The PDK used here is IHP SG13G2 with a modified .lib file: the timing, capacitance and power values were changed, while the .lef, .gds and wire RC files are unchanged. All results below are for the modified .lib, and differ from what the original PDK gives.

[src/rtl/reg2axi_pkg.sv]
// Shared types and constants for the reg2axi AXI4-Lite command master.
package reg2axi_pkg;

    localparam int DATA_WIDTH = 32;
    localparam int STRB_WIDTH = DATA_WIDTH / 8;

    localparam logic [1:0] RESP_OKAY   = 2'b00;
    localparam logic [1:0] RESP_EXOKAY = 2'b01;
    localparam logic [1:0] RESP_SLVERR = 2'b10;
    localparam logic [1:0] RESP_DECERR = 2'b11;

    typedef enum logic [1:0] {
        IDLE  = 2'd0,
        WRITE = 2'd1,
        READ  = 2'd2,
        RESP  = 2'd3
    } state_t;

endpackage

[src/rtl/reg2axi.sv]
// Single-outstanding command/response to AXI4-Lite master; every output is a flop.
// Optional sticky watchdog flag when REG2AXI_TIMEOUT_EN is defined.
module reg2axi
    import reg2axi_pkg::*;
#(
    parameter int AXI_ADDR_WIDTH = 4,
    parameter int TIMEOUT_CYCLES = 256
) (
    input  logic                      m_axi_aclk,
    input  logic                      m_axi_aresetn,
    input  logic                      cmd_valid,
    output logic                      cmd_ready,
    input  logic                      cmd_write,
    input  logic [AXI_ADDR_WIDTH-3:0] cmd_addr,
    input  logic [DATA_WIDTH-1:0]     cmd_wdata,
    input  logic [STRB_WIDTH-1:0]     cmd_wstrb,
    output logic                      rsp_valid,
    input  logic                      rsp_ready,
    output logic [DATA_WIDTH-1:0]     rsp_rdata,
    output logic [1:0]                rsp_resp,
    output logic [AXI_ADDR_WIDTH-1:0] m_axi_awaddr,
    output logic [2:0]                m_axi_awprot,
    output logic                      m_axi_awvalid,
    input  logic                      m_axi_awready,
    output logic [DATA_WIDTH-1:0]     m_axi_wdata,
    output logic [STRB_WIDTH-1:0]     m_axi_wstrb,
    output logic                      m_axi_wvalid,
    input  logic                      m_axi_wready,
    input  logic [1:0]                m_axi_bresp,
    input  logic                      m_axi_bvalid,
    output logic                      m_axi_bready,
    output logic [AXI_ADDR_WIDTH-1:0] m_axi_araddr,
    output logic [2:0]                m_axi_arprot,
    output logic                      m_axi_arvalid,
    input  logic                      m_axi_arready,
    input  logic [DATA_WIDTH-1:0]     m_axi_rdata,
    input  logic [1:0]                m_axi_rresp,
    input  logic                      m_axi_rvalid,
`ifdef REG2AXI_TIMEOUT_EN
    output logic                      timeout,
`endif
    output logic                      m_axi_rready
);

    if (TIMEOUT_CYCLES < 1) begin : g_bad_timeout
        $error("TIMEOUT_CYCLES must be at least 1");
    end

    typedef struct packed {
        logic                      cmd_ready;
        logic [AXI_ADDR_WIDTH-1:0] awaddr;
        logic                      awvalid;
        logic [DATA_WIDTH-1:0]     wdata;
        logic [STRB_WIDTH-1:0]     wstrb;
        logic                      wvalid;
        logic                      bready;
        logic [AXI_ADDR_WIDTH-1:0] araddr;
        logic                      arvalid;
        logic                      rready;
        logic                      rsp_valid;
        logic [DATA_WIDTH-1:0]     rsp_rdata;
        logic [1:0]                rsp_resp;
    } regs_t;

    state_t state, state_d;
    regs_t  r, r_d;

    // NOTE: sequential state uses non-blocking assignments; reset clears every output flop.
    always_ff @(posedge m_axi_aclk or negedge m_axi_aresetn) begin
        if (!m_axi_aresetn) begin
            state <= IDLE;
            r     <= '0;
        end else begin
            state <= state_d;
            r     <= r_d;
        end
    end

    always_comb begin
        // NOTE: hold-current defaults first, so no path can infer a latch.
        state_d = state;
        r_d     = r;
        case (state)
            IDLE: begin
                r_d.cmd_ready = 1'b1;
                if (cmd_valid && r.cmd_ready) begin
                    r_d.cmd_ready = 1'b0;
                    if (cmd_write) begin
                        r_d.awaddr  = {cmd_addr, 2'b00};
                        r_d.wdata   = cmd_wdata;
                        r_d.wstrb   = cmd_wstrb;
                        r_d.awvalid = 1'b1;
                        r_d.wvalid  = 1'b1;
                        r_d.bready  = 1'b1;
                        state_d     = WRITE;
                    end else begin
                        r_d.araddr  = {cmd_addr, 2'b00};
                        r_d.arvalid = 1'b1;
                        r_d.rready  = 1'b1;
                        state_d     = READ;
                    end
                end
            end
            WRITE: begin
                if (r.awvalid && m_axi_awready) r_d.awvalid = 1'b0;
                if (r.wvalid && m_axi_wready)   r_d.wvalid  = 1'b0;
                // The response only counts once both address and data have gone out.
                if (m_axi_bvalid && r.bready && !r.awvalid && !r.wvalid) begin
                    r_d.rsp_resp  = m_axi_bresp;
                    r_d.rsp_rdata = '0;
                    r_d.bready    = 1'b0;
                    r_d.rsp_valid = 1'b1;
                    state_d       = RESP;
                end
            end
            READ: begin
                if (r.arvalid && m_axi_arready) r_d.arvalid = 1'b0;
                if (m_axi_rvalid && r.rready) begin
                    r_d.rsp_rdata = m_axi_rdata;
                    r_d.rsp_resp  = m_axi_rresp;
                    r_d.rready    = 1'b0;
                    r_d.rsp_valid = 1'b1;
                    state_d       = RESP;
                end
            end
            RESP: begin
                if (rsp_ready) begin
                    r_d.rsp_valid = 1'b0;
                    r_d.cmd_ready = 1'b1;
                    state_d       = IDLE;
                end
            end
            default: state_d = IDLE;
        endcase
    end

    assign cmd_ready     = r.cmd_ready;
    assign rsp_valid     = r.rsp_valid;
    assign rsp_rdata     = r.rsp_rdata;
    assign rsp_resp      = r.rsp_resp;
    assign m_axi_awaddr  = r.awaddr;
    assign m_axi_awprot  = 3'b000;
    assign m_axi_awvalid = r.awvalid;
    assign m_axi_wdata   = r.wdata;
    assign m_axi_wstrb   = r.wstrb;
    assign m_axi_wvalid  = r.wvalid;
    assign m_axi_bready  = r.bready;
    assign m_axi_araddr  = r.araddr;
    assign m_axi_arprot  = 3'b000;
    assign m_axi_arvalid = r.arvalid;
    assign m_axi_rready  = r.rready;

`ifdef REG2AXI_TIMEOUT_EN
    localparam int CNT_W = $clog2(TIMEOUT_CYCLES + 1);
    localparam logic [CNT_W-1:0] CNT_MAX  = CNT_W'(TIMEOUT_CYCLES);
    localparam logic [CNT_W-1:0] CNT_LAST = CNT_W'(TIMEOUT_CYCLES - 1);

    logic [CNT_W-1:0] wd_cnt;
    logic             busy;

    assign busy = (state == WRITE) || (state == READ);

    // Observation only: the counter saturates and never disturbs the AXI handshakes.
    always_ff @(posedge m_axi_aclk or negedge m_axi_aresetn) begin
        if (!m_axi_aresetn) begin
            wd_cnt  <= '0;
            timeout <= 1'b0;
        end else begin
            if (state == IDLE) begin
                wd_cnt <= '0;
            end else if (busy && wd_cnt != CNT_MAX) begin
                wd_cnt <= wd_cnt + 1'b1;
            end
            if (busy && wd_cnt == CNT_LAST) timeout <= 1'b1;
        end
    end
`endif

endmodule
[config.mk]
export PLATFORM = ihp-sg13g2
export DESIGN_NAME = reg2axi
export DESIGN_NICKNAME = d
export VERILOG_FILES = /design/src/rtl/reg2axi_pkg.sv /design/src/rtl/reg2axi.sv
export SDC_FILE = /design/constraint.sdc
export NUM_CORES = 1
export LEC_CHECK = 0
export BUFFER_PORTS_ARGS = -buffer_cell sg13g2_buf_1
export CELL_PAD_IN_SITES_DETAIL_PLACEMENT = 1
export CELL_PAD_IN_SITES_GLOBAL_PLACEMENT = 1
export CORE_UTILIZATION = 34
export CTS_CLUSTER_SIZE = 4
export DETAILED_ROUTE_END_ITERATION = 7
export LIB_FILES = /design/modified/sg13g2_stdcell_typ_1p20V_25C.lib
export PLACE_DENSITY_LB_ADDON = 0.1
export RECOVER_POWER = 100
export SYNTH_ARGS = -nofsm -noshare
export SYNTH_HDL_FRONTEND = slang
export SYNTH_SLANG_ARGS = --single-unit
[constraint.sdc]
create_clock -name m_axi_aclk -period 1.1 [get_ports m_axi_aclk]
set_clock_uncertainty 0.05 [all_clocks]
set_input_delay 0.165 -clock m_axi_aclk [delete_from_list [all_inputs] [get_ports m_axi_aclk]]
set_output_delay 0.165 -clock m_axi_aclk [all_outputs]
set_load 0.005 [all_outputs]
[ihp-sg13g2_excerpts/config.mk]
# From ihp-sg13g2/config.mk (excerpt)
# A value set with ?= is a default, which the design's own settings replace.
export DONT_USE_CELLS += \
sg13g2_lgcp_1 \
sg13g2_sighold \
sg13g2_slgcp_1 \
sg13g2_dfrbp_2
export CORE_MARGIN ?= 17.5
export PLACE_DENSITY ?= 0.65
export MIN_ROUTING_LAYER    ?= Metal2
export MAX_ROUTING_LAYER    ?= Metal5
[ihp-sg13g2_excerpts/tech.lef]
# From ihp-sg13g2/lef/sg13g2_tech.lef (excerpt)
LAYER Metal2
  TYPE ROUTING ;
  DIRECTION VERTICAL ;
  PITCH 0.48 ;
  WIDTH 0.20 ;
END Metal2
LAYER Metal3
  TYPE ROUTING ;
  DIRECTION HORIZONTAL ;
  PITCH 0.42 ;
  WIDTH 0.20 ;
END Metal3
LAYER Metal4
  TYPE ROUTING ;
  DIRECTION VERTICAL ;
  PITCH 0.48 ;
  WIDTH 0.20 ;
END Metal4
LAYER Metal5
  TYPE ROUTING ;
  DIRECTION HORIZONTAL ;
  PITCH 0.42 ;
  WIDTH 0.20 ;
END Metal5
# From ihp-sg13g2/lef/sg13g2_stdcell.lef (excerpt)
SITE CoreSite
  CLASS CORE ;
  SIZE 0.48 BY 3.78 ;
END CoreSite
[ihp-sg13g2_excerpts/setRC.tcl]
# From ihp-sg13g2/setRC.tcl (excerpt)
# Resistance in kohm and capacitance in pF, per um of wire. Final timing uses extracted values instead.
set_layer_rc -layer Metal2 -resistance 2.53519E-03 -capacitance 1.69121E-04
set_layer_rc -layer Metal3 -resistance 1.54329E-03 -capacitance 1.82832E-04
set_layer_rc -layer Metal4 -resistance 6.31424E-04 -capacitance 1.66454E-04
set_layer_rc -layer Metal5 -resistance 6.84051E-04 -capacitance 8.57431E-05
set_wire_rc -signal -resistance 2.07259E-03 -capacitance 1.73072E-04
set_wire_rc -clock -resistance 2.48603E-03 -capacitance 1.44812E-04
[ihp-sg13g2_excerpts/modified/cells.lib]
/* Modified .lib (not the original IHP SG13G2 values) */
/* An excerpt, not the whole library; the values are the modified ones that the flow read. Cells:
   for some kinds of gate, the type with the most total area after synthesis. Some cells of the
   worst setup path after layout are included. Delay tables are given for some arcs of that path,
   cut to the rows and columns near its slews and loads. Where several tables fit an arc's edges,
   the slowest sets its delay; tables that set no delay on this path are left out. Further tables
   are examples, with their first few index points only. Other cells, attributes and tables are
   omitted. */
/* /design/modified/sg13g2_stdcell_typ_1p20V_25C.lib (modified) */
library (sg13g2_stdcell_typ_1p20V_25C) {
  delay_model : table_lookup;
  capacitive_load_unit (1,pf);
  leakage_power_unit : "1pW";
  time_unit : "1ns";
  voltage_unit : "1V";
  nom_voltage : 1.2;
  power_lut_template (POWER_7x7ds1) {
    variable_1 : input_transition_time;
    variable_2 : total_output_net_capacitance;
  }
  lu_table_template (TIMING_DELAY_7x7ds1) {
    variable_1 : input_net_transition;
    variable_2 : total_output_net_capacitance;
  }
  power_lut_template (passive_POWER_7x1ds1) {
    variable_1 : input_transition_time;
  }
  cell (sg13g2_a21oi_1) {
    area : 9.072;
    cell_leakage_power : 77.8444;
    pin (Y) {
      direction : "output";
      function : "!((A1*A2)+B1)";
      max_capacitance : 0.3;
      timing () {
        related_pin : "A1";
        timing_sense : negative_unate;
        timing_type : combinational;
        cell_rise (TIMING_DELAY_7x7ds1) {
          index_1 ("0.0186, 0.0966, 0.174");
          index_2 ("0.001, 0.0234, 0.039");
          values ( \
            "0.0487866, 0.185851, 0.279485", \
            "0.0755537, 0.219608, 0.313684", \
            "0.0902061, 0.24799, 0.343262" \
          );
        }
      }
    }
    pin (A1) {
      direction : "input";
      capacitance : 0.00283308;
      rise_capacitance : 0.00280676;
      fall_capacitance : 0.0028594;
    }
    pin (A2) {
      direction : "input";
      capacitance : 0.00286652;
      rise_capacitance : 0.00291007;
      fall_capacitance : 0.00282297;
    }
    pin (B1) {
      direction : "input";
      capacitance : 0.00270559;
      rise_capacitance : 0.00277187;
      fall_capacitance : 0.00263932;
    }
  }
  cell (sg13g2_and3_1) {
    area : 12.7008;
    cell_leakage_power : 96.7969;
    pin (X) {
      direction : "output";
      function : "(A*B*C)";
      max_capacitance : 0.3;
      timing () {
        related_pin : "A";
        timing_sense : positive_unate;
        timing_type : combinational;
        cell_rise (TIMING_DELAY_7x7ds1) {
          index_1 ("0.0186, 0.0966");
          index_2 ("0.001, 0.0234, 0.039");
          values ( \
            "0.0916984, 0.168818, 0.21366", \
            "0.124134, 0.201774, 0.24691" \
          );
        }
      }
    }
    pin (A) {
      direction : "input";
      capacitance : 0.00210465;
      rise_capacitance : 0.00209874;
      fall_capacitance : 0.00211055;
    }
    pin (B) {
      direction : "input";
      capacitance : 0.00208696;
      rise_capacitance : 0.00212192;
      fall_capacitance : 0.002052;
    }
    pin (C) {
      direction : "input";
      capacitance : 0.00209366;
      rise_capacitance : 0.00213859;
      fall_capacitance : 0.00204873;
    }
  }
  cell (sg13g2_buf_16) {
    area : 45.36;
    pin (X) {
      direction : "output";
      function : "A";
      max_capacitance : 4.8;
      timing () {
        related_pin : "A";
        timing_sense : positive_unate;
        timing_type : combinational;
        cell_fall (TIMING_DELAY_7x7ds1) {
          index_1 ("0.0186, 0.0966");
          index_2 ("0.001, 0.3744");
          values ( \
            "0.104153, 0.213774", \
            "0.165259, 0.277015" \
          );
        }
      }
    }
    pin (A) {
      direction : "input";
      capacitance : 0.0153449;
      rise_capacitance : 0.0156022;
      fall_capacitance : 0.0150876;
    }
  }
  cell (sg13g2_buf_8) {
    area : 23.5872;
    cell_leakage_power : 367.126;
    pin (X) {
      direction : "output";
      function : "A";
      max_capacitance : 2.4;
    }
    pin (A) {
      direction : "input";
      capacitance : 0.0077092;
      rise_capacitance : 0.00783797;
      fall_capacitance : 0.00758045;
    }
  }
  cell (sg13g2_dfrbpq_1) {
    area : 48.9888;
    cell_leakage_power : 449.254;
    pin (Q) {
      direction : "output";
      function : "IQ";
      max_capacitance : 0.3;
    }
    pin (CLK) {
      direction : "input";
      capacitance : 0.00243732;
      rise_capacitance : 0.00261303;
      fall_capacitance : 0.00223232;
      internal_power () {
        rise_power (passive_POWER_7x1ds1) {
          index_1 ("0.0186, 0.0966");
          values ( \
            "0.0106049, 0.0102341" \
          );
        }
      }
    }
    pin (D) {
      direction : "input";
      capacitance : 0.00124927;
      rise_capacitance : 0.00124039;
      fall_capacitance : 0.00125815;
    }
    pin (RESET_B) {
      direction : "input";
      capacitance : 0.00447626;
      rise_capacitance : 0.004485;
      fall_capacitance : 0.00446897;
    }
    ff (IQ,IQN) {
      clear : "RESET_B'";
      clocked_on : "CLK";
      next_state : "D";
    }
  }
  cell (sg13g2_dfrbpq_2) {
    area : 50.8032;
    pin (Q) {
      direction : "output";
      function : "IQ";
      max_capacitance : 0.6;
      timing () {
        related_pin : "CLK";
        timing_sense : non_unate;
        timing_type : rising_edge;
        cell_rise (TIMING_DELAY_7x7ds1) {
          index_1 ("0.0186, 0.0966, 0.174");
          index_2 ("0.001, 0.0468");
          values ( \
            "0.170829, 0.24403", \
            "0.209129, 0.282321", \
            "0.235329, 0.308505" \
          );
        }
      }
    }
    pin (CLK) {
      direction : "input";
      capacitance : 0.00244557;
      rise_capacitance : 0.00262158;
      fall_capacitance : 0.00224022;
    }
    pin (D) {
      direction : "input";
      capacitance : 0.00125249;
      rise_capacitance : 0.00124373;
      fall_capacitance : 0.00126125;
    }
    pin (RESET_B) {
      direction : "input";
      capacitance : 0.00451503;
      rise_capacitance : 0.00452415;
      fall_capacitance : 0.00450744;
    }
    ff (IQ,IQN) {
      clear : "RESET_B'";
      clocked_on : "CLK";
      next_state : "D";
    }
  }
  cell (sg13g2_inv_1) {
    area : 5.4432;
    cell_leakage_power : 30.2415;
    pin (Y) {
      direction : "output";
      function : "!(A)";
      max_capacitance : 0.3;
      timing () {
        related_pin : "A";
        timing_sense : negative_unate;
        timing_type : combinational;
        cell_rise (TIMING_DELAY_7x7ds1) {
          index_1 ("0.0186, 0.0966, 0.174");
          index_2 ("0.001, 0.0234, 0.039");
          values ( \
            "0.0337261, 0.139231, 0.210145", \
            "0.0653268, 0.208902, 0.282641", \
            "0.0811133, 0.264089, 0.346429" \
          );
        }
      }
    }
    pin (A) {
      direction : "input";
      capacitance : 0.00235131;
      rise_capacitance : 0.00239374;
      fall_capacitance : 0.00230888;
    }
  }
  cell (sg13g2_mux2_1) {
    area : 18.144;
    cell_leakage_power : 246.339;
    pin (X) {
      direction : "output";
      function : "(!S*A0)+(S*A1)";
      max_capacitance : 0.3;
      timing () {
        related_pin : "S";
        timing_sense : negative_unate;
        timing_type : combinational;
        when : "(A0 * !A1)";
        cell_rise (TIMING_DELAY_7x7ds1) {
          index_1 ("0.0186, 0.0966");
          index_2 ("0.001, 0.0234");
          values ( \
            "0.194144, 0.310471", \
            "0.25009, 0.366591" \
          );
        }
      }
      internal_power () {
        related_pin : "S";
        rise_power (POWER_7x7ds1) {
          index_1 ("0.0186, 0.0966");
          index_2 ("0.001, 0.0234");
          values ( \
            "0.0108014, 0.0112543", \
            "0.0106927, 0.0111226" \
          );
        }
      }
    }
    pin (A0) {
      direction : "input";
      capacitance : 0.00250249;
      rise_capacitance : 0.00254071;
      fall_capacitance : 0.00246427;
    }
    pin (A1) {
      direction : "input";
      capacitance : 0.00259615;
      rise_capacitance : 0.00263421;
      fall_capacitance : 0.00255809;
    }
    pin (S) {
      direction : "input";
      capacitance : 0.00454528;
      rise_capacitance : 0.00458693;
      fall_capacitance : 0.00450363;
    }
  }
  cell (sg13g2_nand2_1) {
    area : 7.2576;
    cell_leakage_power : 43.0602;
    pin (Y) {
      direction : "output";
      function : "!(A*B)";
      max_capacitance : 0.3;
    }
    pin (A) {
      direction : "input";
      capacitance : 0.00227988;
      rise_capacitance : 0.00231284;
      fall_capacitance : 0.00224693;
    }
    pin (B) {
      direction : "input";
      capacitance : 0.00235271;
      rise_capacitance : 0.00244586;
      fall_capacitance : 0.00225956;
    }
  }
  cell (sg13g2_nand2_2) {
    area : 10.8864;
    pin (Y) {
      direction : "output";
      function : "!(A*B)";
      max_capacitance : 0.6;
      timing () {
        related_pin : "A";
        timing_sense : negative_unate;
        timing_type : combinational;
        cell_fall (TIMING_DELAY_7x7ds1) {
          index_1 ("0.0186, 0.0966");
          index_2 ("0.001, 0.0468, 0.078");
          values ( \
            "0.0302573, 0.140051, 0.212534", \
            "0.053044, 0.185175, 0.258538" \
          );
        }
      }
    }
    pin (A) {
      direction : "input";
      capacitance : 0.00441738;
      rise_capacitance : 0.00449053;
      fall_capacitance : 0.00434423;
    }
    pin (B) {
      direction : "input";
      capacitance : 0.00451337;
      rise_capacitance : 0.00470232;
      fall_capacitance : 0.00432442;
    }
  }
  cell (sg13g2_nor2_1) {
    area : 7.2576;
    cell_leakage_power : 69.6557;
    pin (Y) {
      direction : "output";
      function : "!(A+B)";
      max_capacitance : 0.3;
    }
    pin (A) {
      direction : "input";
      capacitance : 0.00261498;
      rise_capacitance : 0.00259047;
      fall_capacitance : 0.00263949;
    }
    pin (B) {
      direction : "input";
      capacitance : 0.00251039;
      rise_capacitance : 0.00257378;
      fall_capacitance : 0.00244699;
    }
  }
  cell (sg13g2_nor3_2) {
    area : 16.3296;
    pin (Y) {
      direction : "output";
      function : "!(A+B+C)";
      max_capacitance : 0.6;
      timing () {
        related_pin : "C";
        timing_sense : negative_unate;
        timing_type : combinational;
        cell_rise (TIMING_DELAY_7x7ds1) {
          index_1 ("0.0186, 0.0966");
          index_2 ("0.001, 0.0468");
          values ( \
            "0.0421311, 0.230709", \
            "0.0632699, 0.257383" \
          );
        }
      }
    }
    pin (A) {
      direction : "input";
      capacitance : 0.00495333;
      rise_capacitance : 0.00489676;
      fall_capacitance : 0.0050099;
    }
    pin (B) {
      direction : "input";
      capacitance : 0.00494655;
      rise_capacitance : 0.00494513;
      fall_capacitance : 0.00494796;
    }
    pin (C) {
      direction : "input";
      capacitance : 0.00479179;
      rise_capacitance : 0.00493911;
      fall_capacitance : 0.00464446;
    }
  }
  cell (sg13g2_o21ai_1) {
    area : 9.072;
    cell_leakage_power : 68.3856;
    pin (Y) {
      direction : "output";
      function : "!((A1+A2)*B1)";
      max_capacitance : 0.3;
      timing () {
        related_pin : "A1";
        timing_sense : negative_unate;
        timing_type : combinational;
        cell_rise (TIMING_DELAY_7x7ds1) {
          index_1 ("0.0186, 0.0966");
          index_2 ("0.001, 0.0234");
          values ( \
            "0.0775361, 0.259407", \
            "0.110604, 0.296997" \
          );
        }
      }
      internal_power () {
        related_pin : "B1";
        rise_power (POWER_7x7ds1) {
          index_1 ("0.0186, 0.0966");
          index_2 ("0.001, 0.0234, 0.039");
          values ( \
            "0.00274456, 0.00357685, 0.00356449", \
            "0.00249601, 0.00319434, 0.0032575" \
          );
        }
      }
    }
    pin (A1) {
      direction : "input";
      capacitance : 0.00343898;
      rise_capacitance : 0.00353346;
      fall_capacitance : 0.0033445;
    }
    pin (A2) {
      direction : "input";
      capacitance : 0.00340741;
      rise_capacitance : 0.00359809;
      fall_capacitance : 0.00321673;
    }
    pin (B1) {
      direction : "input";
      capacitance : 0.00327382;
      rise_capacitance : 0.00336561;
      fall_capacitance : 0.00318203;
    }
  }
  cell (sg13g2_or2_1) {
    area : 9.072;
    cell_leakage_power : 101.108;
    pin (X) {
      direction : "output";
      function : "(A+B)";
      max_capacitance : 0.3;
      timing () {
        related_pin : "A";
        timing_sense : positive_unate;
        timing_type : combinational;
        cell_rise (TIMING_DELAY_7x7ds1) {
          index_1 ("0.0186, 0.0966");
          index_2 ("0.001, 0.0234");
          values ( \
            "0.0766587, 0.166384", \
            "0.127201, 0.217638" \
          );
        }
      }
    }
    pin (A) {
      direction : "input";
      capacitance : 0.00234531;
      rise_capacitance : 0.00233634;
      fall_capacitance : 0.00235428;
    }
    pin (B) {
      direction : "input";
      capacitance : 0.00218226;
      rise_capacitance : 0.00223151;
      fall_capacitance : 0.00213301;
    }
  }
  cell (sg13g2_tielo) {
    area : 7.2576;
    cell_leakage_power : 32.3949;
    pin (L_LO) {
      direction : "output";
      function : "0";
    }
  }
}
(results with the modified .lib)
# Yosys cells after proc, flatten, opt, wreduce, memory -nomap -nowiden
# Index checks and enable logic that the tools add are counted.
# classes
add_sub_neg	0
reduce_logical	27
mul	0
muxes	23
shifts	0
div	0
eq_ne	12
order_cmp	0
bitwise	1
# ops
operator	n
one-hot mux 34 bit (2 select lines)	1
2-to-1 mux 50 bit	1
2-to-1 mux 43 bit	1
2-to-1 mux 36 bit	1
2-to-1 mux 35 bit	1
AND reduction 4 bit	7
inequality test 2 bit, second input constant	9
2-to-1 mux 2 bit	5
AND reduction 3 bit	3
logical AND 1 bit	8
one-hot mux 2 bit (2 select lines)	2
one-hot mux 2 bit (4 select lines)	1
nonzero test 2 bit	4
2-to-1 mux 1 bit	6
2-to-1 mux 6 bit	1
== test 2 bit, second input constant	2
one-hot mux 1 bit (2 select lines)	2
one-hot mux 1 bit (3 select lines)	1
nonzero test 3 bit	1
== test 2 x 1 -> 1 bit, second input constant	1
logical NOT 1 bit	2
logical NOT 2 bit	1
AND reduction 2 bit	1
NOT 1 bit	1
# word_totals
input_bits	84
ramBits	0
mem_bits_ro	0
mem_count	0
latchBits	0
elab_cells	77
register_bits	83
output_inout_bits	91

# Logic depth before layout (Yosys ltp)
# logic_depth
word_depth	5
mapped_depth	6
mapped_depth_nobuf	4

# Least setup slack after synthesis
# Ideal clock, no wire load.
# synth_timing
path_type	reg-to-reg
startpoint	register r, in the netlist cmd_ready
endpoint	register r, in the netlist m_axi_awaddr[2]
setup_slack_ns	-0.037
t_required_ns	0.924
setup_time_ns	0.126
arrival_ns	0.961
n_path_buf	2
synth_period_minus_slack_ns	1.137
stages_incl_launch_ff	7
path_cell_list	dfrbpq_1 -> nand2_2 -> nor3_2 -> nand2_2 -> buf_8 -> buf_16 -> mux2_1
# synth_via
elab_chain_cells	2
# synth_lines
item	line_no	source
start: declaration	reg2axi.sv:66	regs_t r, r_d;
start signal: assignment	reg2axi.sv:75	r <= r_d;
logical AND 1 bit	reg2axi.sv:86	if (cmd_valid && r.cmd_ready) begin
AND reduction 3 bit (no source line)	n/a	
# Every way passes these cells.
# A chain may end at the register's enable or synchronous reset.

# Worst setup path after layout
# layout_timing
startpoint	register r, in the netlist cmd_ready
endpoint	register r, in the netlist m_axi_wstrb[1]
# The elaborated chain is that of the path after synthesis.

# Use of the excerpt's cells after synthesis
# synth_cell_usage
cell_type	n	total_area_um2
dfrbpq_1	83	4066.1
mux2_1	40	725.8
o21ai_1	36	326.6
nand2_1	35	254.0
inv_1	40	217.7
buf_8	5	117.9
buf_16	2	90.7
nor2_1	12	87.1
a21oi_1	6	54.4
and3_1	3	38.1
nand2_2	2	21.8
nor3_2	1	16.3
or2_1	1	9.1
tielo	1	7.3
types not in the excerpt (13)	34	332.0
all cells	301	6364.9

# Cell delays on the worst setup path of the routed design
# With extracted wires. A load is pins plus wire; the timer also models wire resistance, so a delay can differ from the table's value at that load.
# layout_path_start
path_type	reg-to-reg
launch_clock_arrival_ns	0.5677
# layout_arcs
cell_type	arc	edges	input_wire_delay_ns	in_slew_ns	load_cap_pF	cell_delay_ns	t_out_ns
dfrbpq_2	CLK->Q	rise->rise	0.0000	0.0632	0.0170	0.2182	0.7859
nand2_2	A->Y	rise->fall	0.0003	0.0483	0.0085	0.0583	0.8444
nor3_2	C->Y	fall->rise	0.0001	0.0462	0.0079	0.0783	0.9228
nand2_2	A->Y	rise->fall	0.0000	0.0789	0.0300	0.1280	1.0508
buf_8	A->X	fall->fall	0.0004	0.1155	0.0638	0.2120	1.2633
buf_16	A->X	fall->fall	0.0018	0.0672	0.0502	0.1566	1.4217
mux2_1	S->X	fall->rise	0.0008	0.0435	0.0100	0.2587	1.6812
# layout_capture
arrival_ns	1.6814
t_required_ns	1.4885
setup_slack_ns	-0.1928

(results with the modified .lib)
==> out/qor.txt <==
Detailed Route Iter0 Violations: 150
final worst path period share: 118%
PortBufs: 164
Leak: 0.273 µW
standard-cell rows: 35
Clk pwr share: 17.5%
critical path startpoint category: flip-flop
WP data arrival: 1680 ps
Yosys top cell by area: dfrbpq_1
Mapped Area: 6360 µm²
Critical Path Most Common Cell: nand2_2
GRT overflow: 0
Routed Antenna Nets: 0
Net Sw Power: 2680 µW
CTS buffer count: 17
top-count cell post-synth: dfrbpq_1
Post-synth top flop: dfrbpq_1
Tap Count: 0
DR DRC count: 0
clock sink count: 83
slowest CP cell: mux2_1
Synth Warn #: 1
fin crit period: 1290 ps
I/O pin count: 175
Gate Count Post-Synth: 301
setup slack, reg-to-reg: -190 ps
Max FO, Critical Path: 8
synthesized area per cell: 21.1 µm²
vias in the first global route: 3720
Tot Pwr: 12700 µW
CP bufs+invs: 2
WP data required: 1490 ps
share of cells above drive strength 1: 27.2%
Max Freq: 773 MHz
initial antenna violation count: 0
final worst slack: -193 ps
core area: 18000 µm²
first-pass GRT wire length: 27.3 mm
P_int: 10000 µW
Least-Margin Pin Slew: 344 ps
Max-slew headroom: 86.3%
failing checks: fanout limit, setup timing
Die Y: 172 µm
H-tree levels: 4
slowest stage delay, CP: 260 ps
post-synthesis register bit count: 83
die area: 29500 µm²
area of placed instances: 8150 µm²
Worst VDD drop: 10700 µV
Cell Count, Final, Fillers Out: 710
fin area: 11400 µm²
clk slew on worst S/H paths: 60 ps
RSZ-0062 raised after global routing: true
worst slack at placement: -264 ps
Fin Hold WS: 39.8 ps
Clock Latency Late Sink: 570 ps
post-DR vias/cell: 4.87
Hold Violations, Final: 0
final weighted congestion in routability-driven placement: 0.522
Crit Path Category: flip-flop to flip-flop
Fillers: 1130
synth top area cells: dfrbpq_1, mux2_1, o21ai_1, nand2_1, inv_1
CTS tree: built
pwr dens: 1120 nW/µm²
Min-Delay Path Class: input pin to flip-flop
CP Cell Sequence: nand2_2, nor3_2, nand2_2, buf_8, buf_16, mux2_1
Slew Viols, Final: 0
Final HPWL DP: 12.3 mm
Clock Tree Root: buf_4
outcome: finished, violations left
Die X: 172 µm
total track usage: 8.43%
endpoints failing setup: 173
Cells after DPL: 514
maximum number of pins on one net before global-route repair: 17
CP endpoint kind: flip-flop
max-fanout violation count: 1
Logic pwr share: 35.8%
clock buffer depth: 2
Nets: 783
area grow syn2layout: 78.5%
Wirelength per Cell: 27.4 µm
sequential share of the synthesized area: 63.9%
commonest cells in the netlist: dfrbpq_1, inv_1, mux2_1, o21ai_1, nand2_1
sequential power share: 46.7%
switching share of power: 21.1%
Crit path max-delay family: buffers and inverters
initial cell density of the core: 35.3%
Netlist cell types: 27
top-area cell type share of the netlist area: 63.9%
drt pass-1 iters: 4
vias: 3461
Max Cap Viol: 0
WL final: 19.5 mm
diode count: 0
-- final cells by class --
type / instances / area, µm² / area share, %
tie: 10 / 72.6 / 0.639
inverter: 40 / 218 / 1.92
sequential: 83 / 4150 / 36.5
multi-input combinational: 154 / 1760 / 15.5
timing repair buffer: 393 / 4660 / 41.0
clock buffer: 30 / 510 / 4.49
-- placed cells by master, fill, tap and decap left out, drive strengths merged --
cell	n
a21o	2
a21oi	7
a221oi	2
and2	1
and3	3
buf	342
dfrbpq	83
dlygate4sd3	81
inv	40
mux2	40
nand2	37
nand2b	2
nand3	1
nor2	12
nor2b	3
nor3	6
nor4	1
o21ai	36
or2	1
tielo	10
-- logic make-up after synthesis --
| logic type | Yosys count | share of synthesized area, % |
|---|---|---|
| DFF | 83 | 63.9 |
| and+or+nand+nor | 67 | 8.67 |
| buffers and inverters | 63 | 8.87 |
| AOI/OAI and AO/OA | 47 | 7.07 |
| muxes | 40 | 11.4 |
| other | 1 | 0.114 |
-- what timing repair did --
item | in CTS | in global routing
gates resized for setup | 100 | 84
hold buffers | 80 | 1
setup buffers | 61 | 28
endpoints found under the hold margin | 83 | 1
endpoints found under the setup margin | 155 | 161
pin swaps | 6 | 5
-- worst paths after layout --
path | startpoint | to | depth (start not counted)
max | cmd_ready$_DFFE_PN0P_ | m_axi_wstrb[1]$_DFFE_PN0P_ | 6
min | cmd_valid | m_axi_wvalid$_DFFE_PN0P_ | 6
max reg2reg | cmd_ready$_DFFE_PN0P_ | m_axi_wstrb[1]$_DFFE_PN0P_ | 6
min reg2reg | rsp_resp[1]$_DFFE_PN0P_ | rsp_resp[1]$_DFFE_PN0P_ | 2
max in group asynchronous | m_axi_aresetn | m_axi_wstrb[1]$_DFFE_PN0P_ | 5
min in group asynchronous | m_axi_aresetn | state[1]$_DFFE_PN0P_ | 3
-- worst register-to-register path, delay by kind of cell, from the launching register on --
| family | cells | stage delay (ps) |
|---|---|---|
| buf+inv | 2 | 370 |
| mux | 1 | 260 |
| simple gates | 3 | 270 |
| flops | 1 | 220 |
-- power groups by stage --
stage	combinational, µW	sequential (µW)	clock, µW
after floorplan	1430	5790	0
final	4550	5940	2220
after global placement	2610	5810	0
after CTS	3930	5790	2260
after detailed placement	2660	5820	0
after global routing	4910	6020	2400
-- sequential cells by signal, indices dropped and copies added (netlist names) --
| name | flops |
|---|---|
| m_axi_rready | 1 |
| m_axi_bready | 1 |
| rsp_rdata | 32 |
| m_axi_arvalid | 1 |
| m_axi_araddr | 2 |
| m_axi_awvalid | 1 |
| cmd_ready | 1 |
| rsp_resp | 2 |
| state | 2 |
| m_axi_awaddr | 2 |
| rsp_valid | 1 |
| m_axi_wdata | 32 |
| m_axi_wstrb | 4 |
| m_axi_wvalid | 1 |
-- metal layers --
metal / routed length, µm / track usage (%) / up-vias
Metal3: 7050 / 11.5 / 16
Metal5: 0 / 0 / -
Metal1: - / - / 1840
Metal2: 12400 / 23.5 / 1605
Metal4: 49 / 0 / 0
-- stage by stage --
step | setup TNS [ps] | util, %
final | -13410 | 63.0
after global routing | -26930 | 63.0
after CTS | -13000 | 60.3
after detailed placement | -14860 | 45.2
after global placement | -11890 | 45.2
after floorplan | -611 | -
(Power assumes the default switching activity.)
